`src/rtl/sisc_pkg.sv`:
```
// Shared SISC definitions: opcode values, instruction field positions and
// the fetch FSM state encoding.
package sisc_pkg;

  localparam logic [3:0] OP_NOOP = 4'd0;
  localparam logic [3:0] OP_LOD  = 4'd1;
  localparam logic [3:0] OP_STR  = 4'd2;
  localparam logic [3:0] OP_SWP  = 4'd3;
  localparam logic [3:0] OP_BRA  = 4'd4;
  localparam logic [3:0] OP_BRR  = 4'd5;
  localparam logic [3:0] OP_BNE  = 4'd6;
  localparam logic [3:0] OP_BNR  = 4'd7;
  localparam logic [3:0] OP_ALU  = 4'd8;
  localparam logic [3:0] OP_HLT  = 4'd15;

  localparam int OPC_MSB = 31;
  localparam int OPC_LSB = 28;
  localparam int MM_MSB  = 27;
  localparam int MM_LSB  = 24;
  localparam int IMM_MSB = 15;
  localparam int IMM_LSB = 0;

  typedef enum logic [1:0] {
    FS_IDLE = 2'd0,
    FS_REQ  = 2'd1,
    FS_DONE = 2'd2
  } fetch_state_t;

endpackage

```
`src/rtl/br_cond.sv`:
```
// Branch condition evaluation: decides whether the branch in the IR is taken
// and whether its target is PC-relative.
module br_cond
  import sisc_pkg::*;
(
  input  logic [3:0] opcode,
  input  logic [3:0] mm,
  input  logic [3:0] stat,
  output logic       taken,
  output logic       is_rel
);

  logic hit;

  assign hit = |(stat & mm);

  always_comb begin
    taken  = 1'b0;
    is_rel = 1'b0;
    case (opcode)
      OP_BRA: taken = hit;
      OP_BRR: begin
        taken  = hit;
        is_rel = 1'b1;
      end
      OP_BNE: taken = ~hit;
      OP_BNR: begin
        taken  = ~hit;
        is_rel = 1'b1;
      end
      default: ;
    endcase
  end

endmodule

```
`src/rtl/fetch_unit.sv`:
```
// Instruction fetch and program counter for the SISC datapath: owns PC and IR,
// reads instruction memory and resolves conditional branches.
module fetch_unit
  import sisc_pkg::*;
#(
  parameter int AW = 16,
  parameter int DW = 32
) (
  input  logic          clk,
  input  logic          rst_f,
  input  logic          fetch_req,
  input  logic          br_eval,
  input  logic [3:0]    stat,
  output logic          imem_rd,
  output logic [AW-1:0] imem_addr,
  input  logic          imem_rdy,
  input  logic [DW-1:0] imem_data,
  output logic [DW-1:0] ir,
  output logic [3:0]    opcode,
  output logic [3:0]    mm,
  output logic [AW-1:0] pc,
  output logic          fetch_done,
  output logic          busy,
  output logic          halted
);

  fetch_state_t  state_q, state_d;
  logic [AW-1:0] pc_q, pc_d;
  logic [DW-1:0] ir_q, ir_d;
  logic          halted_q, halted_d;

  logic          br_taken, br_rel;
  logic [15:0]   imm;
  logic [AW-1:0] pc_abs, pc_rel;

  assign opcode = ir_q[OPC_MSB:OPC_LSB];
  assign mm     = ir_q[MM_MSB:MM_LSB];
  assign imm    = ir_q[IMM_MSB:IMM_LSB];

  // pc already points past the branch, so the relative target adds to pc as-is.
  assign pc_abs = AW'(imm);
  assign pc_rel = pc_q + AW'($signed(imm));

  br_cond u_br_cond (
    .opcode (opcode),
    .mm     (mm),
    .stat   (stat),
    .taken  (br_taken),
    .is_rel (br_rel)
  );

  always_ff @(posedge clk or negedge rst_f) begin
    if (!rst_f) begin
      state_q  <= FS_IDLE;
      pc_q     <= '0;
      ir_q     <= '0;
      halted_q <= 1'b0;
    end else begin
      state_q  <= state_d;
      pc_q     <= pc_d;
      ir_q     <= ir_d;
      halted_q <= halted_d;
    end
  end

  // Memory handshake: imem_rd is the request valid and holds with a stable
  // imem_addr until the first clock edge where imem_rdy is high; that edge is
  // the single transfer. imem_rdy outside a request is ignored.
  always_comb begin
    state_d  = state_q;
    pc_d     = pc_q;
    ir_d     = ir_q;
    halted_d = halted_q;
    case (state_q)
      FS_IDLE: begin
        // A branch evaluation wins over a same-cycle fetch request.
        if (br_eval) begin
          if (br_taken) pc_d = br_rel ? pc_rel : pc_abs;
        end else if (fetch_req && !halted_q) begin
          state_d = FS_REQ;
        end
      end
      FS_REQ: begin
        if (imem_rdy) begin
          ir_d    = imem_data;
          pc_d    = pc_q + AW'(1);
          state_d = FS_DONE;
          if (imem_data[OPC_MSB:OPC_LSB] == OP_HLT) halted_d = 1'b1;
        end
      end
      FS_DONE: state_d = FS_IDLE;
      default: state_d = FS_IDLE;
    endcase
  end

  assign imem_rd    = (state_q == FS_REQ);
  assign busy       = (state_q == FS_REQ);
  assign fetch_done = (state_q == FS_DONE);
  assign imem_addr  = pc_q;
  assign pc         = pc_q;
  assign ir         = ir_q;
  assign halted     = halted_q;

endmodule
```
`config.mk`:
```
export PLATFORM = asap7
export DESIGN_NAME = fetch_unit
export DESIGN_NICKNAME = d
export VERILOG_FILES = /design/src/rtl/sisc_pkg.sv /design/src/rtl/br_cond.sv /design/src/rtl/fetch_unit.sv
export SDC_FILE = /design/constraint.sdc
export NUM_CORES = 1
export LEC_CHECK = 0
export ABC_AREA = 1
export BUFFER_PORTS_ARGS = -buffer_cell BUFx2_ASAP7_75t_R
export CAP_MARGIN = 20
export CORE_MARGIN = 1
export CORE_UTILIZATION = 35
export CORNER = WC
export CTS_CLUSTER_SIZE = 25
export DETAILED_ROUTE_END_ITERATION = 8
export PLACE_DENSITY = 0.66
export SLEW_MARGIN = 5
export SYNTH_ARGS = -nofsm -noshare
export SYNTH_HDL_FRONTEND = slang
export SYNTH_SLANG_ARGS = --single-unit
export TNS_END_PERCENT = 5
```
`constraint.sdc`:
```
# times in ps, capacitances in fF
create_clock -name clk -period 590 [get_ports clk]
set_input_delay 118 -clock clk [delete_from_list [all_inputs] [get_ports clk]]
set_output_delay 118 -clock clk [all_outputs]
set_load 0.5 [all_outputs]
```
==> flow_metrics.env, run 1 <==
export IMPL_run_status="completed"
export IMPL_period_minus_slack_ps=540.3
export IMPL_core_region_area_um2=169.4
export IMPL_final_max_slew_viol_count=0
export IMPL_total_of_buffers_placed_on_input_and_output_ports=116
export IMPL_cts_post_setup_buffers_inserted=0
export IMPL_grt_use_total=0.07736
export IMPL_root_buffer_selected_by_cts="BUFx4_ASAP7_75t_R"
export IMPL_design_final_nets=670
export IMPL_drt_wl_total_mm=1.409
export IMPL_relSlewSlack=0.3975
export IMPL_power_leakage_nw=686.9
export IMPL_drt_first_pass_iters=2
export IMPL_num_antenna_cells=0
export IMPL_post_synth_instance_area_um2=60.27
export IMPL_violation_count_after_the_first_detailed_route_iteration=85
export IMPL_worst_slew_pin_transition_ps=192.8
export IMPL_period_share=0.9157
export IMPL_critical_path_top_delay_family="buffers and inverters"
export IMPL_filler_cell_count=873
export IMPL_cts_max_level=2
export IMPL_timing_rr_end="imem_addr[6]"
export IMPL_share_of_final_layout_standard_cells_stronger_than_drive_strength_1=0.3599
export IMPL_synthesis_yosys_warnings=1
export IMPL_grt_pass1_vias=4465
export IMPL_clk_insertion_delay_late_ps=89
export IMPL_worst_path_buf_inv=3
export IMPL_synth_largest_area_cell="DFFASRHQNx1_ASAP7_75t_R"
export IMPL_power_density_nw_per_um2=9854
export IMPL_gp_routability_congestion=0.5783
export IMPL_min_path_type="in -> async"
export IMPL_dominantRegCellSynth="DFFASRHQNx1_ASAP7_75t_R"
export IMPL_layout_stage_area_growth_over_the_synthesis_result_pct=17.75
export IMPL_cts_made_buffers=5
export IMPL_floorplan_initialDensity=0.3559
export IMPL_grt_setup_unrepaired="no"
export IMPL_maxCapViolCount=0
export IMPL_dp_cells=717
export IMPL_stdcell_count=724
export IMPL_worst_path_largest_cell_delay_ps=111
export IMPL_design_power_total_w=0.0006994
export IMPL_post_route_ant_nets=0
export IMPL_end_kind="output port"
export IMPL_die_w_um=15.12
export IMPL_reg2reg_depth=10
export IMPL_reg_to_reg_slack_setup_ps=97
export IMPL_timing_critical_path_required_ps=472
export IMPL_fin_tns_setup_ps=0
export IMPL_largest_net_degree_at_the_start_of_global_routing=50
export IMPL_viasPerCell=6.304
export IMPL_netlist_instances=494
export IMPL_synth_avg_cell_area_um2=0.1220
export IMPL_synth_top_cell_area_share=0.3208
export IMPL_synth_cells_most_frequent="AO21x1_ASAP7_75t_R, INVx1_ASAP7_75t_R, DFFASRHQNx1_ASAP7_75t_R"
export IMPL_cts_clk_slew_worst_paths_ps=44
export IMPL_cpMaxStageDelayCell="DFFASRHQNx1_ASAP7_75t_R"
export IMPL_synth_async_sr_flop_share=1.000
export IMPL_grt_overflow=0
export IMPL_max_vdd_ir_drop_mv=2.086
export IMPL_post_synth_num_cell_types=36
export IMPL_clock_sinks=51
export IMPL_die_height_um=15.12
export IMPL_crit_path_cell_trace="INVx1 > NOR2x1 > BUFx3 > BUFx2"
export IMPL_seq_area_frac_synth=0.3208
export IMPL_cts_resized_gates=0
export IMPL_first_pass_grt_wire_length_mm=2.234
export IMPL_cp_data_arrival_time_ps=422
export IMPL_synth_seq_cells=51
export IMPL_crit_path_max_fanout=49
export IMPL_design_die_area_um2=228.7
export IMPL_final_hold_violation_count=0
export IMPL_setup_viol_count_final=0
export IMPL_cts_tree="built"
export IMPL_postCtsHoldBufs=0
export IMPL_yosysMostFrequentCell="AO21x1_ASAP7_75t_R"
export IMPL_dp_final_hpwl_mm=1.094
export IMPL_timing_worst_setup_path_type="reg -> out"
export IMPL_critical_path_source_type="flip-flop"
export IMPL_reg2reg_from="imem_addr[0]"
export IMPL_fmaxAchievable_mhz=1851
export IMPL_num_vias=4564
export IMPL_detail_route_wl_per_cell_um=1.946
export IMPL_skew_ps=7.314
export IMPL_ioPinCount=117
export IMPL_post_synth_main_area_contributors="DFFASRHQNx1_ASAP7_75t_R, AO21x1_ASAP7_75t_R, OAI21x1_ASAP7_75t_R"
export IMPL_clock_tree_buffer_depth=2
export IMPL_row_count=48
export IMPL_drc=0
state kept, by name, summed over array words and instances (netlist names):
register and count:
imem_addr 16, halted 1, state_q 2, ir 32
power by group:
group | switching, W | internal (W) | leakage (nW)
Sequential | 0.0000410 | 0.000133 | 120
Clock | 0.0000270 | 0.0000134 | 10.7
Combinational | 0.000257 | 0.000227 | 556
Total | 0.000325 | 0.000374 | 687
worst max-delay path by stage:
| stage | from | to | cells past startpoint |
|---|---|---|---|
| after floorplan | imem_addr[0] | imem_addr[6] | 10 |
| after global placement | imem_addr[0] | imem_addr[6] | 10 |
| after detailed placement | imem_addr[0] | imem_addr[6] | 10 |
| after CTS | state_q[1] | busy | 4 |
| after global routing | state_q[1] | imem_rd | 4 |
| final | state_q[1] | busy | 4 |
kinds of logic (layout without fill, tap and decap cells):
kind of cell,count (synthesis),count (layout),synth area share
AOI/OAI and AO/OA,150,150,0.2574
xor gates and xnor gates,22,22,0.05951
DFF,51,51,0.3208
buffers and inverters,123,207,0.1309
other,1,51,0.0007257
and+or+nand+nor,145,145,0.2252
adders and majority gates,2,2,0.005564
layout make-up:
cell class / count / area [um2] / share of cell area
Clock buffer: 5 / 0.5103 / 0.007190
Clock inverter: 2 / 0.1604 / 0.002260
Inverter: 75 / 3.718 / 0.05238
Multi-Input combinational cell: 319 / 33.01 / 0.4651
Sequential cell: 51 / 19.33 / 0.2724
Tap cell: 96 / 2.799 / 0.03944
Tie cell: 51 / 2.231 / 0.03143
Timing Repair Buffer: 125 / 9.215 / 0.1298
layout by cell type, fill, tap and decap left out, types with 3 or more instances in the layout:
cell type / count
AOI21x1_ASAP7_75t_R: 26
DFFASRHQNx1_ASAP7_75t_R: 51
AND3x1_ASAP7_75t_R: 36
INVx3_ASAP7_75t_R: 5
NOR2x2_ASAP7_75t_R: 5
NOR2x1_ASAP7_75t_R: 40
BUFx2_ASAP7_75t_R: 122
BUFx4_ASAP7_75t_R: 5
INVx4_ASAP7_75t_R: 3
TIEHIx1_ASAP7_75t_R: 51
AND2x2_ASAP7_75t_R: 23
OAI21x1_ASAP7_75t_R: 35
XOR2x2_ASAP7_75t_R: 6
NAND2x2_ASAP7_75t_R: 4
XNOR2x1_ASAP7_75t_R: 4
INVx1_ASAP7_75t_R: 53
XNOR2x2_ASAP7_75t_R: 12
AO21x1_ASAP7_75t_R: 65
NAND2x1_ASAP7_75t_R: 28
INVx2_ASAP7_75t_R: 16
OA21x2_ASAP7_75t_R: 16
AOI22x1_ASAP7_75t_R: 3
routing by layer:
layer,up-vias,wire length (um),GRT usage
M6,0,0,0
M5,0,42,0.02110
M4,45,163,0.03621
M1,1775,-,-
M3,241,655,0.1490
M7,-,0,0
M2,2503,548,0.1720
stage by stage:
stage	setup WS, ps	area (um2)	utilization	hold WS (ps)
6_report	49.74	70.98	0.4191	49.08
5_1_grt	19.25	70.98	0.4191	46.23
4_1_cts	43.87	70.98	0.4191	51.48
3_5_place_dp	102.3	70.30	0.4151	102.6
3_3_place_gp	108.7	70.30	0.4151	103.4
2_1_floorplan	91.59	62.46	-	89.75
Power figures use the tool's default switching activity.
==> inputs of run 2 (changes only) <==
- BUFFER_PORTS_ARGS: -buffer_cell BUFx2_ASAP7_75t_R -> -buffer_cell BUFx3_ASAP7_75t_R
- TNS_END_PERCENT: 5 -> 100
==> run 2 against run 1 <==
  * Non-clock buffer count decreased by 2
  * Largest cell class unchanged
  * Die area stayed put
  * Critical path type unchanged
  * Fmax fell by 1.4%
  * Largest power group unchanged
  * Wire length rose by 1.3%
  * Global-route usage about the same
  * Sequential share of layout area is 0.66 points lower
  * Combinational power is 4.5% higher
  * Sequential cell count is the same
==> flow_metrics.env, run 2 (same netlist as run 1, synthesis figures left out) <==
export IMPL_run_status="completed"
export IMPL_cp_data_arrival_time_ps=430
export IMPL_cts_resized_gates=0
export IMPL_worst_slew_pin_transition_ps=252.9
export IMPL_filler_cell_count=886
export IMPL_cts_clk_slew_worst_paths_ps=46
export IMPL_first_pass_grt_wire_length_mm=2.245
export IMPL_drt_wl_total_mm=1.427
export IMPL_post_route_ant_nets=0
export IMPL_row_count=48
export IMPL_die_w_um=15.12
export IMPL_setup_viol_count_final=0
export IMPL_clk_insertion_delay_late_ps=90
export IMPL_drc=0
export IMPL_crit_path_max_fanout=49
export IMPL_num_vias=4615
export IMPL_dp_final_hpwl_mm=1.086
export IMPL_relSlewSlack=0.2097
export IMPL_root_buffer_selected_by_cts="BUFx4_ASAP7_75t_R"
export IMPL_layout_cells_most_common="BUFx3_ASAP7_75t_R"
export IMPL_total_of_buffers_placed_on_input_and_output_ports=116
export IMPL_p_seq_frac=0.238
export IMPL_grt_overflow=0
export IMPL_final_max_slew_viol_count=0
export IMPL_layout_stage_area_growth_over_the_synthesis_result_pct=20.68
export IMPL_share_of_final_layout_standard_cells_stronger_than_drive_strength_1=0.3604
export IMPL_largest_net_degree_at_the_start_of_global_routing=52
export IMPL_ioPinCount=117
export IMPL_detail_route_wl_per_cell_um=1.974
export IMPL_cts_tree="built"
export IMPL_period_minus_slack_ps=548.1
export IMPL_viasPerCell=6.383
export IMPL_max_reg_flops=32
export IMPL_grt_setup_unrepaired="no"
export IMPL_design_die_area_um2=228.7
export IMPL_period_share=0.9289
export IMPL_footprint_of_the_multi_input_gates_um2=33.01
export IMPL_mostFrequentLayoutCells="BUFx3_ASAP7_75t_R, AO21x1_ASAP7_75t_R, INVx1_ASAP7_75t_R"
export IMPL_grt_use_total=0.07729
export IMPL_skew_ps=6.697
export IMPL_area_sequential_um2=19.33
export IMPL_net_switching_power_w=0.0003287
export IMPL_clock_tree_buffer_depth=2
export IMPL_grt_pass1_vias=4491
export IMPL_timing_critical_path_required_ps=472
export IMPL_min_path_type="in -> reg"
export IMPL_cts_post_setup_buffers_inserted=0
export IMPL_netSwitchingFraction=0.4498
export IMPL_drt_first_pass_iters=3
export IMPL_final_util=0.4295
export IMPL_fmaxAchievable_mhz=1825
export IMPL_clock_sinks=51
export IMPL_cts_made_buffers=5
export IMPL_power_density_nw_per_um2=10050
export IMPL_dp_cells=715
export IMPL_power_leakage_nw=749.4
export IMPL_fin_tns_setup_ps=0
export IMPL_maxCapViolCount=0
export IMPL_violation_count_after_the_first_detailed_route_iteration=81
export IMPL_gp_routability_congestion=0.5632
export IMPL_end_kind="output port"
export IMPL_max_vdd_ir_drop_mv=2.013
export IMPL_design_final_nets=668
export IMPL_final_hold_violation_count=0
export IMPL_clkPwrFrac=0.068
export IMPL_timing_hold_worst_start="imem_rdy"
export IMPL_num_antenna_cells=0
export IMPL_cts_max_level=2
export IMPL_reg2reg_from="imem_addr[0]"
export IMPL_critical_path_source_type="flip-flop"
export IMPL_p_int_w=0.0004014
export IMPL_core_region_area_um2=169.4
export IMPL_die_height_um=15.12
export IMPL_comb_power_share=0.694
export IMPL_stdcell_count=723
export IMPL_postCtsHoldBufs=0
export IMPL_startpoint="state_q[1]"
export IMPL_floorplan_initialDensity=0.3559
export IMPL_timing_worst_setup_path_type="reg -> out"
==> run 2: changes by cell type in the layout (fill, tap and decap cells not counted), sizes merged <==
cell  delta
BUF      -1
==> run 2: stage by stage <==
step                area (um2)  setup slack [ps]  hold WS, ps  total power (W)
finish                   72.74             41.94        56.50        0.0007309
global route             72.74             21.33        49.69        0.0007663
CTS                      72.74             41.67        53.76        0.0007369
global placement         71.79             106.4        103.6        0.0006820
detailed placement       71.79             98.71        103.4        0.0006870
floorplan                62.46             91.59        89.75        0.0005816
==> run 2: worst max-delay path, stage by stage, from the launching register on <==
cell and delay [ps]:
DFFASRHQNx1_ASAP7_75t_R 112, INVx1_ASAP7_75t_R 30, NOR2x1_ASAP7_75t_R 24, BUFx3_ASAP7_75t_R 108
BUFx3_ASAP7_75t_R 59
==> run 2: area by class of cell <==
cell class / count / share of cell area
inverter: 75 / 0.05131
clock inverter: 2 / 0.003207
multi-input combinational: 319 / 0.4538
timing repair buffer: 123 / 0.1469
tie: 51 / 0.03067
tap: 96 / 0.03848
sequential: 51 / 0.2658
clock buffer: 6 / 0.009822
==> run 2: final timing paths <==
| path | end | slack, ps | cells after the start |
|---|---|---|---|
| worst max-delay path | busy | 42 | 4 |
| worst min-delay path | state_q[1] | 56 | 2 |
| worst max register to register | imem_addr[6] | 95 | 10 |
| worst min register to register | ir[19] | 102 | 2 |
| max in group asynchronous | imem_addr[10] | 460 | 1 |
| min in group asynchronous | ir[26] | 63 | 1 |
==> run 2: power groups by stage <==
stage	Sequential, W	Combinational, W	Clock, W
4_1_cts	0.000175	0.000512	0.0000503
3_5_place_dp	0.000177	0.000510	0
5_1_grt	0.000178	0.000536	0.0000524
6_report	0.000174	0.000507	0.0000493
2_1_floorplan	0.000169	0.000413	0
3_3_place_gp	0.000176	0.000506	0
==> run 2: layer usage <==
layer	GRT usage	vias up	share of wire	wire, um
M1	-	1769	-	-
M2	0.1685	2554	0.39	554
M3	0.1529	247	0.47	666
M4	0.04106	45	0.12	174
M5	0.01425	0	0.023	33
M6	0	0	0	0
M7	0	-	0	0
==> inputs of run 3 (changes only) <==
- CORE_UTILIZATION: 35 -> 30
- PLACE_DENSITY: 0.66 -> 0.59
==> run 3 against run 2 <==
  * Hold slack lost 0.59 ps
  * Wire length is 2.5% higher
  * Largest cell class unchanged
  * Worst setup slack hardly changed
  * Die area is 14% higher
  * Core utilization decreased by 6.3 points
  * Total power down 0.62%
  * Sequential cell count stayed put
  * Critical path depth did not move
  * Combinational power barely moved
  * Clock-buffer cell count unchanged
  * Clock power down 11%
  * Non-clock buffer count unchanged
==> flow_metrics.env, run 3 (same netlist as run 1, synthesis figures left out) <==
export IMPL_run_status="completed"
export IMPL_fin_tns_setup_ps=0
export IMPL_relSlewSlack=0.2288
export IMPL_footprint_of_the_multi_input_gates_um2=33.01
export IMPL_mostFrequentLayoutCells="BUFx3_ASAP7_75t_R, AO21x1_ASAP7_75t_R, INVx1_ASAP7_75t_R"
export IMPL_period_share=0.9288
export IMPL_violation_count_after_the_first_detailed_route_iteration=84
export IMPL_cts_post_setup_buffers_inserted=0
export IMPL_row_count=52
export IMPL_final_util=0.3665
export IMPL_power_density_nw_per_um2=9978
export IMPL_grt_use_total=0.06769
export IMPL_gp_routability_congestion=0.5735
export IMPL_die_w_um=16.17
export IMPL_period_minus_slack_ps=548.0
export IMPL_max_vdd_ir_drop_mv=2.337
export IMPL_viasPerCell=6.341
export IMPL_cpMaxStageDelayCell="DFFASRHQNx1_ASAP7_75t_R"
export IMPL_timing_critical_path_required_ps=472
export IMPL_clk_insertion_delay_late_ps=89
export IMPL_final_max_slew_viol_count=0
export IMPL_post_route_worst_setup_slack_ps=41.98
export IMPL_skew_ps=6.649
export IMPL_worst_path_buf_inv=3
export IMPL_num_antenna_cells=0
export IMPL_largest_net_degree_at_the_start_of_global_routing=52
export IMPL_setup_viol_count_final=0
export IMPL_dp_final_hpwl_mm=1.101
export IMPL_root_buffer_selected_by_cts="BUFx4_ASAP7_75t_R"
export IMPL_dr_wl_m4_um=160
export IMPL_drc=0
export IMPL_layout_cells_most_common="BUFx3_ASAP7_75t_R"
export IMPL_timing_worst_setup_path_type="reg -> out"
export IMPL_ioPinCount=117
export IMPL_postCtsHoldBufs=0
export IMPL_share_of_final_layout_standard_cells_stronger_than_drive_strength_1=0.3604
export IMPL_grt_overflow=0
export IMPL_clock_tree_buffer_depth=2
export IMPL_cts_clk_slew_worst_paths_ps=46
export IMPL_worst_slew_pin_transition_ps=246.8
export IMPL_critical_path_top_delay_family="buffers and inverters"
export IMPL_power_leakage_nw=744.6
export IMPL_end_kind="output port"
export IMPL_design_die_area_um2=261.6
export IMPL_cts_tree="built"
export IMPL_min_path_type="in -> reg"
export IMPL_final_hold_violation_count=0
export IMPL_crit_path_cell_trace="INVx1 > NOR2x1 > BUFx3 > BUFx3"
export IMPL_drt_wl_total_mm=1.462
export IMPL_design_final_nets=668
export IMPL_area_sequential_um2=19.33
export IMPL_total_of_buffers_placed_on_input_and_output_ports=116
export IMPL_wirelength_m2_um=580
export IMPL_fmaxAchievable_mhz=1825
export IMPL_critical_path_top_cell_by_count="BUFx3_ASAP7_75t_R"
export IMPL_cts_made_buffers=5
export IMPL_post_route_ant_nets=0
export IMPL_cts_resized_gates=0
export IMPL_floorplan_initialDensity=0.3034
export IMPL_max_reg_flops=32
export IMPL_layout_stage_area_growth_over_the_synthesis_result_pct=20.78
export IMPL_grt_setup_unrepaired="no"
export IMPL_m3_length_um=685
export IMPL_filler_cell_count=978
export IMPL_detail_route_wl_per_cell_um=2.000
export IMPL_grt_pass1_vias=4397
export IMPL_crit_path_max_fanout=49
export IMPL_core_region_area_um2=198.6
export IMPL_cts_max_level=2
export IMPL_num_vias=4635
export IMPL_cp_data_arrival_time_ps=430
export IMPL_first_pass_grt_wire_length_mm=2.260
export IMPL_maxCapViolCount=0
export IMPL_worst_path_largest_cell_delay_ps=113
export IMPL_clock_sinks=51
export IMPL_critical_path_source_type="flip-flop"
export IMPL_post_place_ws_ps=103.1
export IMPL_die_height_um=16.17
export IMPL_drt_first_pass_iters=3
## run 3: path summary, 6_finish.rpt
| check | from | endpoint | slack, ps | depth (start not counted) |
|---|---|---|---|---|
| max in group asynchronous | rst_f | ir[0] | 463 | 1 |
| min reg2reg | ir[19] | ir[19] | 102 | 2 |
| min | imem_rdy | state_q[1] | 56 | 2 |
| min in group asynchronous | rst_f | ir[11] | 63 | 1 |
| max reg2reg | imem_addr[0] | imem_addr[6] | 100 | 10 |
| max | state_q[1] | imem_rd | 42 | 4 |
## run 3: area by class of cell
type                    instances  area share
inverters                      75     0.05127
well taps                     104     0.04166
repair buffers                123      0.1466
multi-input cells             319      0.4534
flip-flops and latches         51      0.2656
tie cells                      51     0.03064
clock inverters                 2    0.002804
clock buffers                   6    0.008011
## run 3: routing by layer
layer,vias to the layer above,share of wire,track usage
M1,1768,-,-
M2,2542,0.40,0.1522
M3,281,0.47,0.1337
M4,44,0.11,0.02973
M5,0,0.024,0.01505
M6,0,0,0
M7,-,0,0
## run 3: through the flow
stage / instance area, um2 / std cells / total power [W] / hold WS, ps
floorplan: 62.46 / 544 / 0.0005816 / 89.75
global placement: 72.01 / 723 / 0.0006841 / 103.6
detailed placement: 72.01 / 723 / 0.0006882 / 102.4
CTS: 72.80 / 731 / 0.0007327 / 52.01
global route: 72.80 / 731 / 0.0007620 / 49.06
finish: 72.80 / 731 / 0.0007263 / 55.90
## run 3: power by group
group / internal [W] / switching (W) / total [W] / leakage, nW
sequential: 0.000133 / 0.0000410 / 0.000174 / 120
combinational: 0.000249 / 0.000259 / 0.000509 / 612
clock: 0.0000152 / 0.0000284 / 0.0000437 / 12.7
total: 0.000397 / 0.000329 / 0.000726 / 745
